===== config.mk =====
export PLATFORM = ihp-sg13g2
export DESIGN_NAME = leitor_display
export DESIGN_NICKNAME = d
export VERILOG_FILES = /design/src/rtl/leitor_display_pkg.sv /design/src/rtl/leitor_display_decodificador_segmentos.sv /design/src/rtl/leitor_display.sv
export SDC_FILE = /design/constraint.sdc
export NUM_CORES = 1
export LEC_CHECK = 0
export BUFFER_PORTS_ARGS = -buffer_cell sg13g2_buf_2
export CORE_AREA = 20 20 83 86
export CTS_BUF_LIST = sg13g2_buf_4
export CTS_CLUSTER_SIZE = 8
export DETAILED_ROUTE_END_ITERATION = 6
export DIE_AREA = 0 0 103 106
export GPL_TIMING_DRIVEN = 1
export PLACE_DENSITY = 0.78
export SLEW_MARGIN = 20
export SYNTH_ARGS = -nofsm -noshare
export SYNTH_HDL_FRONTEND = slang
export SYNTH_SLANG_ARGS = --single-unit

===== constraint.sdc =====
create_clock -name clk -period 1.25 [get_ports clk]
set_input_delay 0.25 -clock clk [delete_from_list [all_inputs] [get_ports clk]]
set_output_delay 0.25 -clock clk [all_outputs]
set_load 0.005 [all_outputs]

===== src/rtl/leitor_display_pkg.sv =====
// Shared definitions for the 7-segment path (encoder and reader use the same truth table).
package leitor_display_pkg;

   localparam int unsigned SEG_W  = 7;
   localparam int unsigned CODE_W = 2;
   localparam int unsigned ERR_W  = 4;

   // Segment order {a,b,c,d,e,f,g}, 1 = segment lit
   localparam logic [SEG_W-1:0] SEG_COD00   = 7'b0001100;
   localparam logic [SEG_W-1:0] SEG_COD01   = 7'b1111010;
   localparam logic [SEG_W-1:0] SEG_COD10   = 7'b1111100;
   localparam logic [SEG_W-1:0] SEG_COD11   = 7'b1110011;
   localparam logic [SEG_W-1:0] SEG_APAGADO = 7'b0000000;

   typedef enum logic [1:0] {
      CONTANDO = 2'd0,
      TRAVADO  = 2'd1,
      ERRO     = 2'd2,
      APAGADO  = 2'd3
   } estado_t;

   typedef struct packed {
      logic              legal;
      logic              blank;
      logic [CODE_W-1:0] code;
   } decod_t;

endpackage


===== src/rtl/leitor_display_decodificador_segmentos.sv =====
// Combinational 7-segment pattern classifier: legal code, blank or illegal.
module decodificador_segmentos
   import leitor_display_pkg::*;
(
   input  logic [SEG_W-1:0] seg,
   output decod_t           decod_c
);

   // Map each known pattern to its code; anything else stays illegal
   always_comb begin
      decod_c = '0;
      case (seg)
         SEG_COD00: begin
            decod_c.legal = 1'b1;
            decod_c.code  = 2'b00;
         end
         SEG_COD01: begin
            decod_c.legal = 1'b1;
            decod_c.code  = 2'b01;
         end
         SEG_COD10: begin
            decod_c.legal = 1'b1;
            decod_c.code  = 2'b10;
         end
         SEG_COD11: begin
            decod_c.legal = 1'b1;
            decod_c.code  = 2'b11;
         end
         SEG_APAGADO: decod_c.blank = 1'b1;
         default:     decod_c = '0;
      endcase
   end

endmodule


===== src/rtl/leitor_display.sv =====
// Segment readback: waits for a stable pattern, then decodes it to {y1,y0} or flags it.
module leitor_display
   import leitor_display_pkg::*;
#(
   parameter int unsigned STABLE_CYCLES = 4,
   parameter int unsigned CNT_W         = 4
)(
   input  logic             clk,
   input  logic             rst_n,
   input  logic             seg_a,
   input  logic             seg_b,
   input  logic             seg_c,
   input  logic             seg_d,
   input  logic             seg_e,
   input  logic             seg_f,
   input  logic             seg_g,
   output logic             y1,
   output logic             y0,
   output logic             valid,
   output logic             travado,
   output logic             erro,
   output logic [ERR_W-1:0] n_erros
);

   localparam logic [CNT_W-1:0] CNT_FIM = CNT_W'(STABLE_CYCLES - 1);
   localparam logic [ERR_W-1:0] ERR_MAX = '1;

   logic [SEG_W-1:0] seg_in;
   logic [SEG_W-1:0] seg_q;
   logic [CNT_W-1:0] cnt;
   logic             mudou;
   estado_t          estado;
   decod_t           decod_c;

   assign seg_in = {seg_a, seg_b, seg_c, seg_d, seg_e, seg_f, seg_g};
   assign mudou  = (seg_in != seg_q);

   // Decision uses the captured sample, which equals the input whenever a decision is taken
   decodificador_segmentos u_decod (
      .seg     (seg_q),
      .decod_c (decod_c)
   );

   // Capture, stability count, decision FSM and registered outputs
   always_ff @(posedge clk) begin
      if (!rst_n) begin
         seg_q   <= SEG_APAGADO;
         cnt     <= '0;
         estado  <= CONTANDO;
         y1      <= 1'b0;
         y0      <= 1'b0;
         valid   <= 1'b0;
         travado <= 1'b0;
         erro    <= 1'b0;
         n_erros <= '0;
      end else begin
         seg_q <= seg_in;
         valid <= 1'b0;
         case (estado)
            CONTANDO: begin
               if (mudou) begin
                  cnt <= '0;
               end else if (cnt != CNT_FIM) begin
                  cnt <= cnt + CNT_W'(1);
               end else begin
                  cnt <= '0;
                  if (decod_c.legal) begin
                     y1      <= decod_c.code[1];
                     y0      <= decod_c.code[0];
                     valid   <= 1'b1;
                     travado <= 1'b1;
                     erro    <= 1'b0;
                     estado  <= TRAVADO;
                  end else if (decod_c.blank) begin
                     estado <= APAGADO;
                  end else begin
                     erro <= 1'b1;
                     if (n_erros != ERR_MAX) begin
                        n_erros <= n_erros + ERR_W'(1);
                     end
                     estado <= ERRO;
                  end
               end
            end
            default: begin
               // Locked, error or blank: hold until the pattern moves
               if (mudou) begin
                  travado <= 1'b0;
                  cnt     <= '0;
                  estado  <= CONTANDO;
               end
            end
         endcase
      end
   end

endmodule


===== ihp-sg13g2_excerpts/config.mk =====
# From ihp-sg13g2/config.mk (excerpt)
# The design's config.mk overrides what is set with ?=.
export DONT_USE_CELLS += \
sg13g2_lgcp_1 \
sg13g2_sighold \
sg13g2_slgcp_1 \
sg13g2_dfrbp_2
export IO_PLACER_V ?= Metal2
export IO_PLACER_H ?= Metal3
export CORE_MARGIN ?= 17.5
export PLACE_DENSITY ?= 0.65
export MIN_ROUTING_LAYER    ?= Metal2
export MAX_ROUTING_LAYER    ?= Metal5

===== ihp-sg13g2_excerpts/tech.lef =====
# From ihp-sg13g2/lef/sg13g2_tech.lef (excerpt)
LAYER Metal2
  TYPE ROUTING ;
  DIRECTION VERTICAL ;
  PITCH 0.48 ;
  WIDTH 0.20 ;
END Metal2
LAYER Metal3
  TYPE ROUTING ;
  DIRECTION HORIZONTAL ;
  PITCH 0.42 ;
  WIDTH 0.20 ;
END Metal3
LAYER Metal4
  TYPE ROUTING ;
  DIRECTION VERTICAL ;
  PITCH 0.48 ;
  WIDTH 0.20 ;
END Metal4
LAYER Metal5
  TYPE ROUTING ;
  DIRECTION HORIZONTAL ;
  PITCH 0.42 ;
  WIDTH 0.20 ;
END Metal5
# From ihp-sg13g2/lef/sg13g2_stdcell.lef (excerpt)
SITE CoreSite
  CLASS CORE ;
  SIZE 0.48 BY 3.78 ;
END CoreSite

===== ihp-sg13g2_excerpts/setRC.tcl =====
# From ihp-sg13g2/setRC.tcl (excerpt)
# kohm/um and pF/um, for estimates until the routed wires are extracted.
set_layer_rc -layer Metal2 -resistance 2.53519E-03 -capacitance 1.69121E-04
set_layer_rc -layer Metal3 -resistance 1.54329E-03 -capacitance 1.82832E-04
set_layer_rc -layer Metal4 -resistance 6.31424E-04 -capacitance 1.66454E-04
set_layer_rc -layer Metal5 -resistance 6.84051E-04 -capacitance 8.57431E-05
set_wire_rc -signal -resistance 2.07259E-03 -capacitance 1.73072E-04
set_wire_rc -clock -resistance 2.48603E-03 -capacitance 1.44812E-04

===== ihp-sg13g2_excerpts/cells.lib =====
/* An excerpt, not the whole library; the values are those that the flow read. It holds, for a
   selection of cell families, the type with the most total area after synthesis of run 1. It also
   covers part of the worst setup path after layout of run 1. Delay tables are given for some arcs
   of that path, cut to the rows and columns near its slews and loads. Where several tables fit an
   arc's edges, the slowest sets its delay; tables that set no delay on this path are left out.
   Other cells, attributes and tables are omitted. */
/* ihp-sg13g2/lib/sg13g2_stdcell_typ_1p20V_25C.lib */
library (sg13g2_stdcell_typ_1p20V_25C) {
  delay_model : table_lookup;
  capacitive_load_unit (1,pf);
  leakage_power_unit : "1pW";
  time_unit : "1ns";
  voltage_unit : "1V";
  input_threshold_pct_fall : 50;
  input_threshold_pct_rise : 50;
  nom_temperature : 25;
  nom_voltage : 1.2;
  output_threshold_pct_fall : 50;
  output_threshold_pct_rise : 50;
  slew_lower_threshold_pct_fall : 20;
  slew_lower_threshold_pct_rise : 20;
  slew_upper_threshold_pct_fall : 80;
  slew_upper_threshold_pct_rise : 80;
  operating_conditions (sg13g2_stdcell_typ_1p20V_25C) {
    process : 1;
    temperature : 25;
    voltage : 1.2;
  }
  lu_table_template (TIMING_DELAY_7x7ds1) {
    variable_1 : input_net_transition;
    variable_2 : total_output_net_capacitance;
  }
  cell (sg13g2_and2_1) {
    area : 9.072;
    cell_leakage_power : 137.61;
    pin (X) {
      direction : "output";
      function : "(A*B)";
      max_capacitance : 0.3;
    }
    pin (A) {
      direction : "input";
      capacitance : 0.00254256;
      rise_capacitance : 0.00254437;
      fall_capacitance : 0.00254074;
    }
    pin (B) {
      direction : "input";
      capacitance : 0.00253612;
      rise_capacitance : 0.0025895;
      fall_capacitance : 0.00248274;
    }
  }
  cell (sg13g2_buf_1) {
    area : 7.2576;
    pin (X) {
      direction : "output";
      function : "A";
      max_capacitance : 0.3;
      timing () {
        related_pin : "A";
        timing_sense : positive_unate;
        timing_type : combinational;
        cell_rise (TIMING_DELAY_7x7ds1) {
          index_1 ("0.174, 0.3294");
          index_2 ("0.001, 0.0234");
          values ( \
            "0.103788, 0.170779", \
            "0.132908, 0.202704" \
          );
        }
      }
    }
    pin (A) {
      direction : "input";
      capacitance : 0.00226339;
      rise_capacitance : 0.00229273;
      fall_capacitance : 0.00223405;
    }
  }
  cell (sg13g2_dfrbpq_1) {
    area : 48.9888;
    cell_leakage_power : 510.516;
    pin (Q) {
      direction : "output";
      function : "IQ";
      max_capacitance : 0.3;
    }
    pin (CLK) {
      direction : "input";
      capacitance : 0.00276968;
      rise_capacitance : 0.00296935;
      fall_capacitance : 0.00253673;
    }
    pin (D) {
      direction : "input";
      capacitance : 0.00141962;
      rise_capacitance : 0.00140953;
      fall_capacitance : 0.00142972;
    }
    pin (RESET_B) {
      direction : "input";
      capacitance : 0.00508666;
      rise_capacitance : 0.00509659;
      fall_capacitance : 0.00507838;
    }
    ff (IQ,IQN) {
      clear : "RESET_B'";
      clocked_on : "CLK";
      next_state : "D";
    }
  }
  cell (sg13g2_dfrbpq_2) {
    area : 50.8032;
    pin (Q) {
      direction : "output";
      function : "IQ";
      max_capacitance : 0.6;
      timing () {
        related_pin : "CLK";
        timing_sense : non_unate;
        timing_type : rising_edge;
        cell_fall (TIMING_DELAY_7x7ds1) {
          index_1 ("0.0186, 0.0966");
          index_2 ("0.001, 0.0468, 0.078");
          values ( \
            "0.166796, 0.229169, 0.264228", \
            "0.204373, 0.266674, 0.301771" \
          );
        }
      }
    }
    pin (CLK) {
      direction : "input";
      capacitance : 0.00277906;
      rise_capacitance : 0.00297907;
      fall_capacitance : 0.00254571;
    }
    pin (D) {
      direction : "input";
      capacitance : 0.00142328;
      rise_capacitance : 0.00141333;
      fall_capacitance : 0.00143324;
    }
    pin (RESET_B) {
      direction : "input";
      capacitance : 0.00513072;
      rise_capacitance : 0.00514108;
      fall_capacitance : 0.00512209;
    }
    ff (IQ,IQN) {
      clear : "RESET_B'";
      clocked_on : "CLK";
      next_state : "D";
    }
  }
  cell (sg13g2_mux2_1) {
    area : 18.144;
    pin (X) {
      direction : "output";
      function : "(!S*A0)+(S*A1)";
      max_capacitance : 0.3;
      timing () {
        related_pin : "S";
        timing_sense : negative_unate;
        timing_type : combinational;
        when : "(A0 * !A1)";
        cell_fall (TIMING_DELAY_7x7ds1) {
          index_1 ("0.0966, 0.174, 0.3294");
          index_2 ("0.001, 0.0234");
          values ( \
            "0.171992, 0.237997", \
            "0.193266, 0.259153", \
            "0.223782, 0.289763" \
          );
        }
      }
    }
    pin (A0) {
      direction : "input";
      capacitance : 0.00278055;
      rise_capacitance : 0.00282301;
      fall_capacitance : 0.00273808;
    }
    pin (A1) {
      direction : "input";
      capacitance : 0.00288461;
      rise_capacitance : 0.0029269;
      fall_capacitance : 0.00284232;
    }
    pin (S) {
      direction : "input";
      capacitance : 0.00505031;
      rise_capacitance : 0.00509659;
      fall_capacitance : 0.00500403;
    }
  }
  cell (sg13g2_nand4_1) {
    area : 10.8864;
    pin (Y) {
      direction : "output";
      function : "!(A*B*C*D)";
      max_capacitance : 0.3;
      timing () {
        related_pin : "C";
        timing_sense : negative_unate;
        timing_type : combinational;
        cell_fall (TIMING_DELAY_7x7ds1) {
          index_1 ("0.0186, 0.0966");
          index_2 ("0.001, 0.0234");
          values ( \
            "0.0791897, 0.257114", \
            "0.10484, 0.287102" \
          );
        }
      }
    }
    pin (A) {
      direction : "input";
      capacitance : 0.00287103;
      rise_capacitance : 0.00290247;
      fall_capacitance : 0.00283958;
    }
    pin (B) {
      direction : "input";
      capacitance : 0.00301034;
      rise_capacitance : 0.00310698;
      fall_capacitance : 0.00291369;
    }
    pin (C) {
      direction : "input";
      capacitance : 0.00302907;
      rise_capacitance : 0.00313842;
      fall_capacitance : 0.00291972;
    }
    pin (D) {
      direction : "input";
      capacitance : 0.00299934;
      rise_capacitance : 0.00312127;
      fall_capacitance : 0.00287742;
    }
  }
  cell (sg13g2_nor2_1) {
    area : 7.2576;
    cell_leakage_power : 82.9235;
    pin (Y) {
      direction : "output";
      function : "!(A+B)";
      max_capacitance : 0.3;
    }
    pin (A) {
      direction : "input";
      capacitance : 0.00304068;
      rise_capacitance : 0.00301218;
      fall_capacitance : 0.00306918;
    }
    pin (B) {
      direction : "input";
      capacitance : 0.00291906;
      rise_capacitance : 0.00299277;
      fall_capacitance : 0.00284534;
    }
  }
  cell (sg13g2_nor4_2) {
    area : 21.7728;
    pin (Y) {
      direction : "output";
      function : "!(A+B+C+D)";
      max_capacitance : 0.6;
      timing () {
        related_pin : "B";
        timing_sense : negative_unate;
        timing_type : combinational;
        cell_rise (TIMING_DELAY_7x7ds1) {
          index_1 ("0.0186, 0.0966, 0.174");
          index_2 ("0.001, 0.0468, 0.078");
          values ( \
            "0.106402, 0.381209, 0.565723", \
            "0.131772, 0.407908, 0.592791", \
            "0.148284, 0.429142, 0.614416" \
          );
        }
      }
    }
    pin (A) {
      direction : "input";
      capacitance : 0.00575888;
      rise_capacitance : 0.00569235;
      fall_capacitance : 0.0058254;
    }
    pin (B) {
      direction : "input";
      capacitance : 0.00571716;
      rise_capacitance : 0.00569981;
      fall_capacitance : 0.0057345;
    }
    pin (C) {
      direction : "input";
      capacitance : 0.00567206;
      rise_capacitance : 0.00570015;
      fall_capacitance : 0.00564397;
    }
    pin (D) {
      direction : "input";
      capacitance : 0.00553397;
      rise_capacitance : 0.00571868;
      fall_capacitance : 0.00534926;
    }
  }
  cell (sg13g2_xor2_1) {
    area : 14.5152;
    cell_leakage_power : 184.817;
    pin (X) {
      direction : "output";
      function : "(A^B)";
      max_capacitance : 0.3;
      timing () {
        related_pin : "B";
        timing_sense : positive_unate;
        timing_type : combinational;
        when : "!A";
        cell_fall (TIMING_DELAY_7x7ds1) {
          index_1 ("0.0186, 0.0966");
          index_2 ("0.001, 0.0234");
          values ( \
            "0.0809645, 0.141876", \
            "0.112178, 0.174534" \
          );
        }
      }
    }
    pin (A) {
      direction : "input";
      capacitance : 0.00574527;
      rise_capacitance : 0.00581365;
      fall_capacitance : 0.00567688;
    }
    pin (B) {
      direction : "input";
      capacitance : 0.00513561;
      rise_capacitance : 0.00521677;
      fall_capacitance : 0.00505445;
    }
  }
}

# Word level (Yosys, flattened, before mapping)
# Index checks and enable logic that the tools add are counted.
totals:
  regBits: 22
  in_bits: 9
  output_inout_bits: 9
  word_cells: 59
classes:
  n_addsub: 2
  eq_ne: 10
  mux: 21
  n_bitwise: 6
  n_reduce_logical: 11
op_table:
  columns: ["op", "count"]
  rows:
  - ["$eq 7x7->1 const B", 3]
  - ["$mux 4", 4]
  - ["$reduce_and 4->1", 3]
  - ["$mux 1", 11]
  - ["$mux 2", 5]
  - ["$add 4x1->4 const B", 2]
  - ["$reduce_or 4->1", 2]
  - ["$eq 7x4->1 const B", 1]
  - ["$logic_not 7->1", 1]
  - ["$ne 7x7->1", 1]
  - ["$not 1->1", 6]
  - ["$pmux 2 s3", 1]
  - ["$reduce_and 6->1", 1]
  - ["$ne 2x2->1 const B", 2]
  - ["$ne 4x2->1 const B", 1]
  - ["$ne 4x4->1 const B", 1]
  - ["$reduce_bool 2->1", 2]
  - ["$reduce_and 3->1", 1]
  - ["$logic_not 2->1", 1]
  - ["$ne 2x1->1 const B", 1]

# Logic depth before layout (Yosys ltp)
# Gate-level depths: netlist of run 1.
depth:
  ltp_word: 7
  depth_mapped: 7
  mapped_depth_nobuf: 5

# By module
# Synthesis of run 1 repeated with hierarchy kept, for this count alone.
hier_totals:
  cells_unflattened: 128
  area_unflattened_um2: 2206.3
by_module_without_submodules:
  columns: ["module", "instances", "cells_each", "area_per_inst_um2", "seq_area_each_um2"]
  rows:
  - ["leitor_display", 1, 109, 2019.4, 1077.8]
  - ["decodificador_segmentos", 1, 19, 186.9, 0.0]

# Worst setup path before layout of run 1
# OpenSTA, ideal clock, no wires.
synth_path:
  kind: "in2reg"
  start: "input port seg_e"
  end: "register n_erros[1]"
  setup_ns: 0.138
  arrival_ns: 1.027
  required_ns: 1.112
  setup_slack_ns: 0.085
  stages: 6
  n_path_buf: 1
  path_cell_list: "xor2_1 -> nor4_2 -> and3_1 -> buf_8 -> nand4_1 -> a221oi_1"
synth_via:
  elab_chain_len: 3
synth_rtl:
  columns: ["element", "line_no", "source"]
  rows:
  - ["from (decl)", "leitor_display.sv:14", "input logic seg_e,"]
  - ["$ne 7x7->1", "leitor_display.sv:36", "assign mudou = (seg_in != seg_q);"]
  - ["$not 1->1 (no line)", null, null]
  - ["$reduce_and 6->1 (no line)", null, null]
  - ["to (signal assigned)", "leitor_display.sv:79", "n_erros <= n_erros + ERR_W'(1);"]
  - ["to (decl)", "leitor_display.sv:22", "output logic [ERR_W-1:0] n_erros"]
# Every way passes these cells.
# A chain may end at the register's enable or synchronous reset.

# Worst setup path in the final report of run 1
layout_path:
  start: "register seg_q[4]"
  end: "register n_erros[2]"
layout_via:
  elab_chain_len: 5
  word_cells_on_any_way: 13
  cone_classes: "eq/ne: 5; mux: 2; bitwise: 3; reduce/logical: 3"
layout_rtl:
  columns: ["element", "line_no", "source"]
  rows:
  - ["from (decl)", "leitor_display.sv:29", "logic [SEG_W-1:0] seg_q;"]
  - ["from (signal assigned)", "leitor_display.sv:57", "seg_q <= seg_in;"]
  - ["$eq 7x4->1 or $eq 7x7->1 (tied branches)", "leitor_display_decodificador_segmentos.sv:12", "case (seg)"]
  - ["$reduce_or 4->1 (no line)", null, null]
  - ["$mux 1", "leitor_display_decodificador_segmentos.sv:12", null]
  - ["$not 1->1 (no line)", null, null]
  - ["$reduce_and 6->1 (no line) *", null, null]
# Every way passes the cells marked *; elsewhere a longest branch is shown, timed or not.

# Cells and area after synthesis of run 1, for the excerpt's cell types
synth_cells_by_type:
  columns: ["lib_cell", "count", "total_area_um2"]
  rows:
  - ["dfrbpq_1", 22, 1077.8]
  - ["xor2_1", 8, 116.1]
  - ["and2_1", 12, 108.9]
  - ["nor2_1", 11, 79.8]
  - ["nand4_1", 4, 43.5]
  - ["mux2_1", 2, 36.3]
  - ["nor4_2", 1, 21.8]
  - ["buf_1", 2, 14.5]
  - ["types not in the excerpt (22)", 66, 665.9]
  - ["all cells", 128, 2164.6]

# Slew, load and delay along the final worst setup path of run 1
# Extracted parasitics: loads include the wires, and delays are computed at the effective capacitance, not at the whole load.
layout_launch:
  kind: "reg2reg"
  launch_clk_at_ns: 0.1906
layout_path_arcs:
  columns: ["lib_cell", "arc", "edges", "input_wire_delay_ns", "input_transition_ns", "load_pF", "cell_delay_ns", "t_out_ns"]
  rows:
  - ["dfrbpq_2", "CLK->Q", "rise->fall", 0.0000, 0.0445, 0.0170, 0.2009, 0.3914]
  - ["xor2_1", "B->X", "fall->fall", 0.0003, 0.0388, 0.0071, 0.1058, 0.4975]
  - ["nor4_2", "B->Y", "fall->rise", 0.0001, 0.0635, 0.0192, 0.2306, 0.7281]
  - ["buf_1", "A->X", "rise->rise", 0.0003, 0.2144, 0.0054, 0.1246, 0.8530]
  - ["nand4_1", "C->Y", "rise->fall", 0.0001, 0.0382, 0.0066, 0.1306, 0.9836]
  - ["nor4_2", "C->Y", "fall->rise", 0.0001, 0.1158, 0.0061, 0.1505, 1.1341]
  - ["mux2_1", "S->X", "rise->fall", 0.0000, 0.1194, 0.0018, 0.1806, 1.3148]
layout_path_end:
  arrival_ns: 1.3148
  required_ns: 1.3269
  setup_slack_ns: 0.0121

==> results of run 1 <==
## layout by cell type, fill, tap and decap left out, drive strengths merged
cell type  instances
nor4               6
or3                1
nor2              12
xnor2              3
nand3b             1
xor2               8
or4                1
o21ai              4
nor2b              1
nand2              7
and4               2
mux2               2
nand3              7
and3               1
buf               39
nor3               9
nand4              4
nand2b             1
a21oi              8
tiehi             22
a221oi             2
dfrbpq            22
and2              12
inv                9
or2                1
## flip-flops by register name (all words and copies together), names as in the netlist
signal,cells
valid,1
estado,2
y0,1
travado,1
y1,1
n_erros,4
erro,1
seg_q,7
cnt,4
## power by group
| group | total (mW) | internal (mW) | switching [mW] |
|---|---|---|---|
| registers | 0.975 | 0.965 | 0.0102 |
| logic | 0.0744 | 0.0324 | 0.0420 |
| clock network | 0.308 | 0.152 | 0.156 |
| total | 1.36 | 1.15 | 0.208 |
## worst max-delay path by stage
stage	to	slack [ns]	depth (start not counted)
floorplan	n_erros[1]	0.08	6
global placement	n_erros[2]	-0.01	6
detailed placement	n_erros[0]	-0.04	6
CTS	n_erros[0]	0.005	5
global route	n_erros[0]	-0.08	7
finish	n_erros[2]	0.01	6
## repair_timing
item / CTS / global route
gates resized for setup: 0 / 10
setup buffers: 0 / 10
endpoints found under the setup margin: 0 / 8
## cells by family after synthesis
family | synth area share
AOI/OAI and AO/OA | 0.0637
xor gates and xnor gates | 0.0738
buffers and inverters | 0.0528
DFF | 0.498
muxes | 0.0168
other | 0.00335
and+or+nand+nor | 0.292
## per-stage QoR
| step | hold WS (ns) | total power, mW | util |
|---|---|---|---|
| 5_1_grt | 0.199 | 1.40 | 0.703 |
| 3_5_place_dp | 0.300 | 1.05 | 0.648 |
| 2_1_floorplan | 0.272 | 1.03 | - |
| 4_1_cts | 0.204 | 1.35 | 0.670 |
| 6_report | 0.213 | 1.36 | 0.703 |
| 3_3_place_gp | 0.283 | 1.05 | 0.648 |
## worst max-delay path, delay by kind of cell (launching register included)
| kind | cells | cell delay (ns) |
|---|---|---|
| xor gates and xnor gates | 1 | 0.11 |
| buffers and inverters | 1 | 0.12 |
| muxes | 1 | 0.18 |
| DFF | 1 | 0.20 |
| and+or+nand+nor | 3 | 0.51 |
## layer usage
metal   share of wire  up-vias  track usage
Metal5              0        -            0
Metal2           0.56      443        0.128
Metal1              -      552            -
Metal4          0.022        0            0
Metal3           0.42       19       0.0754
## area by class of cell
type / instances / area (sq um)
clock buffers: 5 / 72.6
inverters: 7 / 38.1
clock inverters: 2 / 10.9
repair buffers: 34 / 287
tie cells: 22 / 160
multi-input cells: 93 / 998
flip-flops and latches: 22 / 1090
fillers: 181 / 1120
==> metrics.csv, run 1 <==
metric;value;unit
beginning of the critical path;seg_q[4];
# diodes;0;
DR pass1 iterations;4;
Wirelength per Cell;19.8;microns
crit path cell chain;xor2_1 -> nor4_2 -> buf_1 -> nand4_1 -> nor4_2 -> mux2_1;
Die X;103;microns
initial core utilization;0.574;
Placed Area;0.00245;sq mm
Synth top cells by count;dfrbpq_1 (22), and2_1 (12), nor2_1 (11);
DR vias;1014;
Mapped Avg Cell Area;16.9;sq um
largest net degree at the start of global routing;9;
RSZ-0062 raised after global routing;yes;
IO Count;18;
Post-CTS Hold Buffers;0;
register-to-register setup slack;0.01;ns
# H-tree levels;2;
Post-Place Worst Slack;-0.0438;ns
number of nets in the layout;194;
actual slew at the worst max-slew pin;0.214;ns
Crit path required time;1.33;ns
Final Hold Vio Count;0;
sequential area share after synthesis;0.498;
synthesized area;0.00216;sq mm
total CTS buffers;5;
clk slew on worst S/H paths;0.04;ns
Slowest-stage cell, CP;nor4_2;
post-synthesis register bit count;22;
Synth area leaders;dfrbpq_1 (50%), xor2_1 (5.4%), and2_1 (5.0%), nor2_1 (3.7%), a21oi_1 (3.4%);
worst r2r src;seg_q[4];
Antenna Nets Post-Route;0;
Finished Layout Cells;185;
CORE AREA;0.00377;sq mm
post-route cell area;0.00265;sq mm
WL Metal3;1540;microns
r2r endpoint;n_erros[2];
Slew Viols, Final;0;
Metal2 WL;2050;microns
DP Wirelength;2780;microns
CP peak stage delay;0.23;ns
Min-Delay Path Depth;2;
dominant synthesized flop cell;dfrbpq_1;
Sink Count;22;
HP Class;input pin to flop;
Area Growth Syn to Fin;22.6;%
count leader, synth;dfrbpq_1;
Hold EP;seg_q[6];
Setup WS post-layout;0.0121;ns
initial antenna violation count;0;
max-fanout violation count;0;
Syn Inst Count;128;
CP most frequent cell;nor4_2;
CP Capture Type;flop;
# DRC;0;
Min Clock Period, post-route;1.24;ns
min-delay src;seg_a;
Yosys top cell area share;0.498;
Rows;16;
share of layout cells above drive strength 1;0.200;
R2R depth;6;
crit path kind;flop to flop;
Vias per Instance;5.48;
CP arrival;1.31;ns
GP Congestion;0.494;
clk root buf;buf_4;
placed cell count;168;
skew final;0.00302;ns
# Taps;0;
first-pass GRT wire length;5880;microns
fmax;808;MHz
Max Cap Viol;0;
Final Routed Wirelength;3670;microns
die footprint;0.0109;sq mm
Setup violations, final;0;
vias in the first global route;1005;
crit start category;flop;
Ys Warns;1;
GR Util All Layers;0.0489;
Crit Path Max Fanout;4;
IO Port Bufs;17;
CTS tree;done;
status;finished clean;
Clk Latency, worst-skew pair;0.19;ns
TNS Setup;0;ns
P_leak;82.0;nW
maximum buffer depth of the clock tree;2;
synth unique cells;30;
Max-Slew Margin vs Limit;0.914;
PwrDens;511;mW/mm^2
DR iter-0 viols;83;
overflow left after global routing;0;
Synth area leader;dfrbpq_1;
maximum vdd drop;0.00277;V
Metal4 WL;81;microns
die height;106;microns
final worst-path cycle share;0.990;
No activity file was read; power rests on OpenSTA's default activity.
==> run 2: changes to the inputs <==
Settings changed: CORE_AREA 20 20 83 86 to 18 18 81 84, DIE_AREA 0 0 103 106 to 0 0 99 102, SKIP_CTS_REPAIR_TIMING set to 1.
==> metrics.csv, run 2 (same netlist as run 1, synthesis figures left out) <==
metric;value;unit
share of layout cells above drive strength 1;0.217;
Min Clock Period, post-route;1.23;ns
DR vias;1017;
fmax;811;MHz
Sink Count;22;
CP arrival;1.28;ns
IO Port Bufs;17;
Crit path required time;1.30;ns
overflow left after global routing;0;
worst r2r src;seg_q[0];
DR pass1 iterations;4;
R2R depth;5;
CP endpoint;n_erros[1];
Rows;17;
CTS tree;done;
Crit Path Max Fanout;6;
clk root buf;buf_4;
Post-Place Worst Slack;-0.0540;ns
Final Routed Wirelength;3730;microns
Critical path buffers and inverters;0;
actual slew at the worst max-slew pin;0.234;ns
Biggest register;seg_q;
maximum vdd drop;0.00469;V
Max-Slew Margin vs Limit;0.907;
register-to-register setup slack;0.02;ns
largest net degree at the start of global routing;9;
CP peak stage delay;0.25;ns
Die X;99;microns
overall power;1.35;mW
Setup violations, final;0;
crit path cell chain;nand3b_1 -> nor3_1 -> or4_1 -> nor3_1 -> a221oi_1;
TNS Setup;0;ns
r2r endpoint;n_erros[1];
GP Congestion;0.472;
first-pass GRT wire length;6110;microns
initial antenna violation count;0;
number of stages on the worst setup path;5;
# H-tree levels;2;
# DRC;0;
post-route cell area;0.00263;sq mm
fillers;223;
Area Growth Syn to Fin;21.6;%
CP Capture Type;flop;
maximum buffer depth of the clock tree;2;
PwrDens;514;mW/mm^2
crit start category;flop;
clk slew on worst S/H paths;0.04;ns
initial core utilization;0.540;
# diodes;0;
crit path kind;flop to flop;
CP most frequent cell;nor3_1;
Slew Viols, Final;0;
Clk Latency, worst-skew pair;0.19;ns
Placed Area;0.00246;sq mm
Wirelength per Cell;20.7;microns
Final Hold Vio Count;0;
biggest regs;seg_q (7), cnt (4), n_erros (4);
P_leak;93.9;nW
Max Cap Viol;0;
# Taps;0;
GR Util All Layers;0.0551;
number of nets in the layout;189;
most frequent cells in the layout;tiehi (22), buf_2 (19), dfrbpq_1 (17), and2_1 (12), nor2_1 (10);
RSZ-0062 raised after global routing;yes;
most common cell after layout, fill and taps aside;tiehi;
final worst-path cycle share;0.987;
total CTS buffers;5;
Slowest-stage cell, CP;nor3_1;
DR iter-0 viols;130;
vias in the first global route;1012;
beginning of the critical path;seg_q[0];
HP Class;input pin to flop;
max-fanout violation count;0;
CORE AREA;0.00401;sq mm
skew final;0.00303;ns
IO Count;18;
die footprint;0.0101;sq mm
Antenna Nets Post-Route;0;
Largest register FFs;7;
critical path's top delay family;simple AND/OR/NAND/NOR gates;
Setup WS post-layout;0.0167;ns
status;finished clean;
Vias per Instance;5.65;
die height;102;microns
DP Wirelength;2820;microns
run 2: cell type report:
cell class | count | area, sq um | area share
timing repair buffer | 29 | 252 | 0.0958
inverter | 7 | 38.1 | 0.0145
multi-input combinational | 93 | 1010 | 0.385
tie | 22 | 160 | 0.0606
sequential | 22 | 1090 | 0.413
clock inverter | 2 | 10.9 | 0.00414
clock buffer | 5 | 72.6 | 0.0276
run 2: worst min-delay path by stage:
| stage | startpoint | endpoint | slack, ns | depth (start not counted) |
|---|---|---|---|---|
| 2_1_floorplan | erro | erro | 0.27 | 2 |
| 3_3_place_gp | erro | erro | 0.29 | 2 |
| 3_5_place_dp | erro | erro | 0.28 | 2 |
| 4_1_cts | seg_d | seg_q[3] | 0.21 | 2 |
| 5_1_grt | seg_d | seg_q[3] | 0.20 | 2 |
| 6_report | seg_d | seg_q[3] | 0.21 | 2 |
run 2: where the power goes:
group          internal [mW]  total, mW  switching, mW
combinational         0.0308     0.0714         0.0406
sequential             0.964      0.976         0.0119
clock                  0.152      0.305          0.153
total                   1.15       1.35          0.205
run 2: metrics by stage:
| stage | hold WS [ns] | utilization | std cells |
|---|---|---|---|
| floorplan | 0.272 | - | 149 |
| global placement | 0.286 | 0.614 | 170 |
| detailed placement | 0.281 | 0.614 | 170 |
| CTS | 0.208 | 0.635 | 177 |
| global route | 0.200 | 0.657 | 180 |
| finish | 0.214 | 0.657 | 180 |
run 2: metal layers:
layer	global-route usage	routed length (microns)
Metal2	0.145	2110
Metal3	0.0818	1540
Metal4	0	72
Metal5	0	0
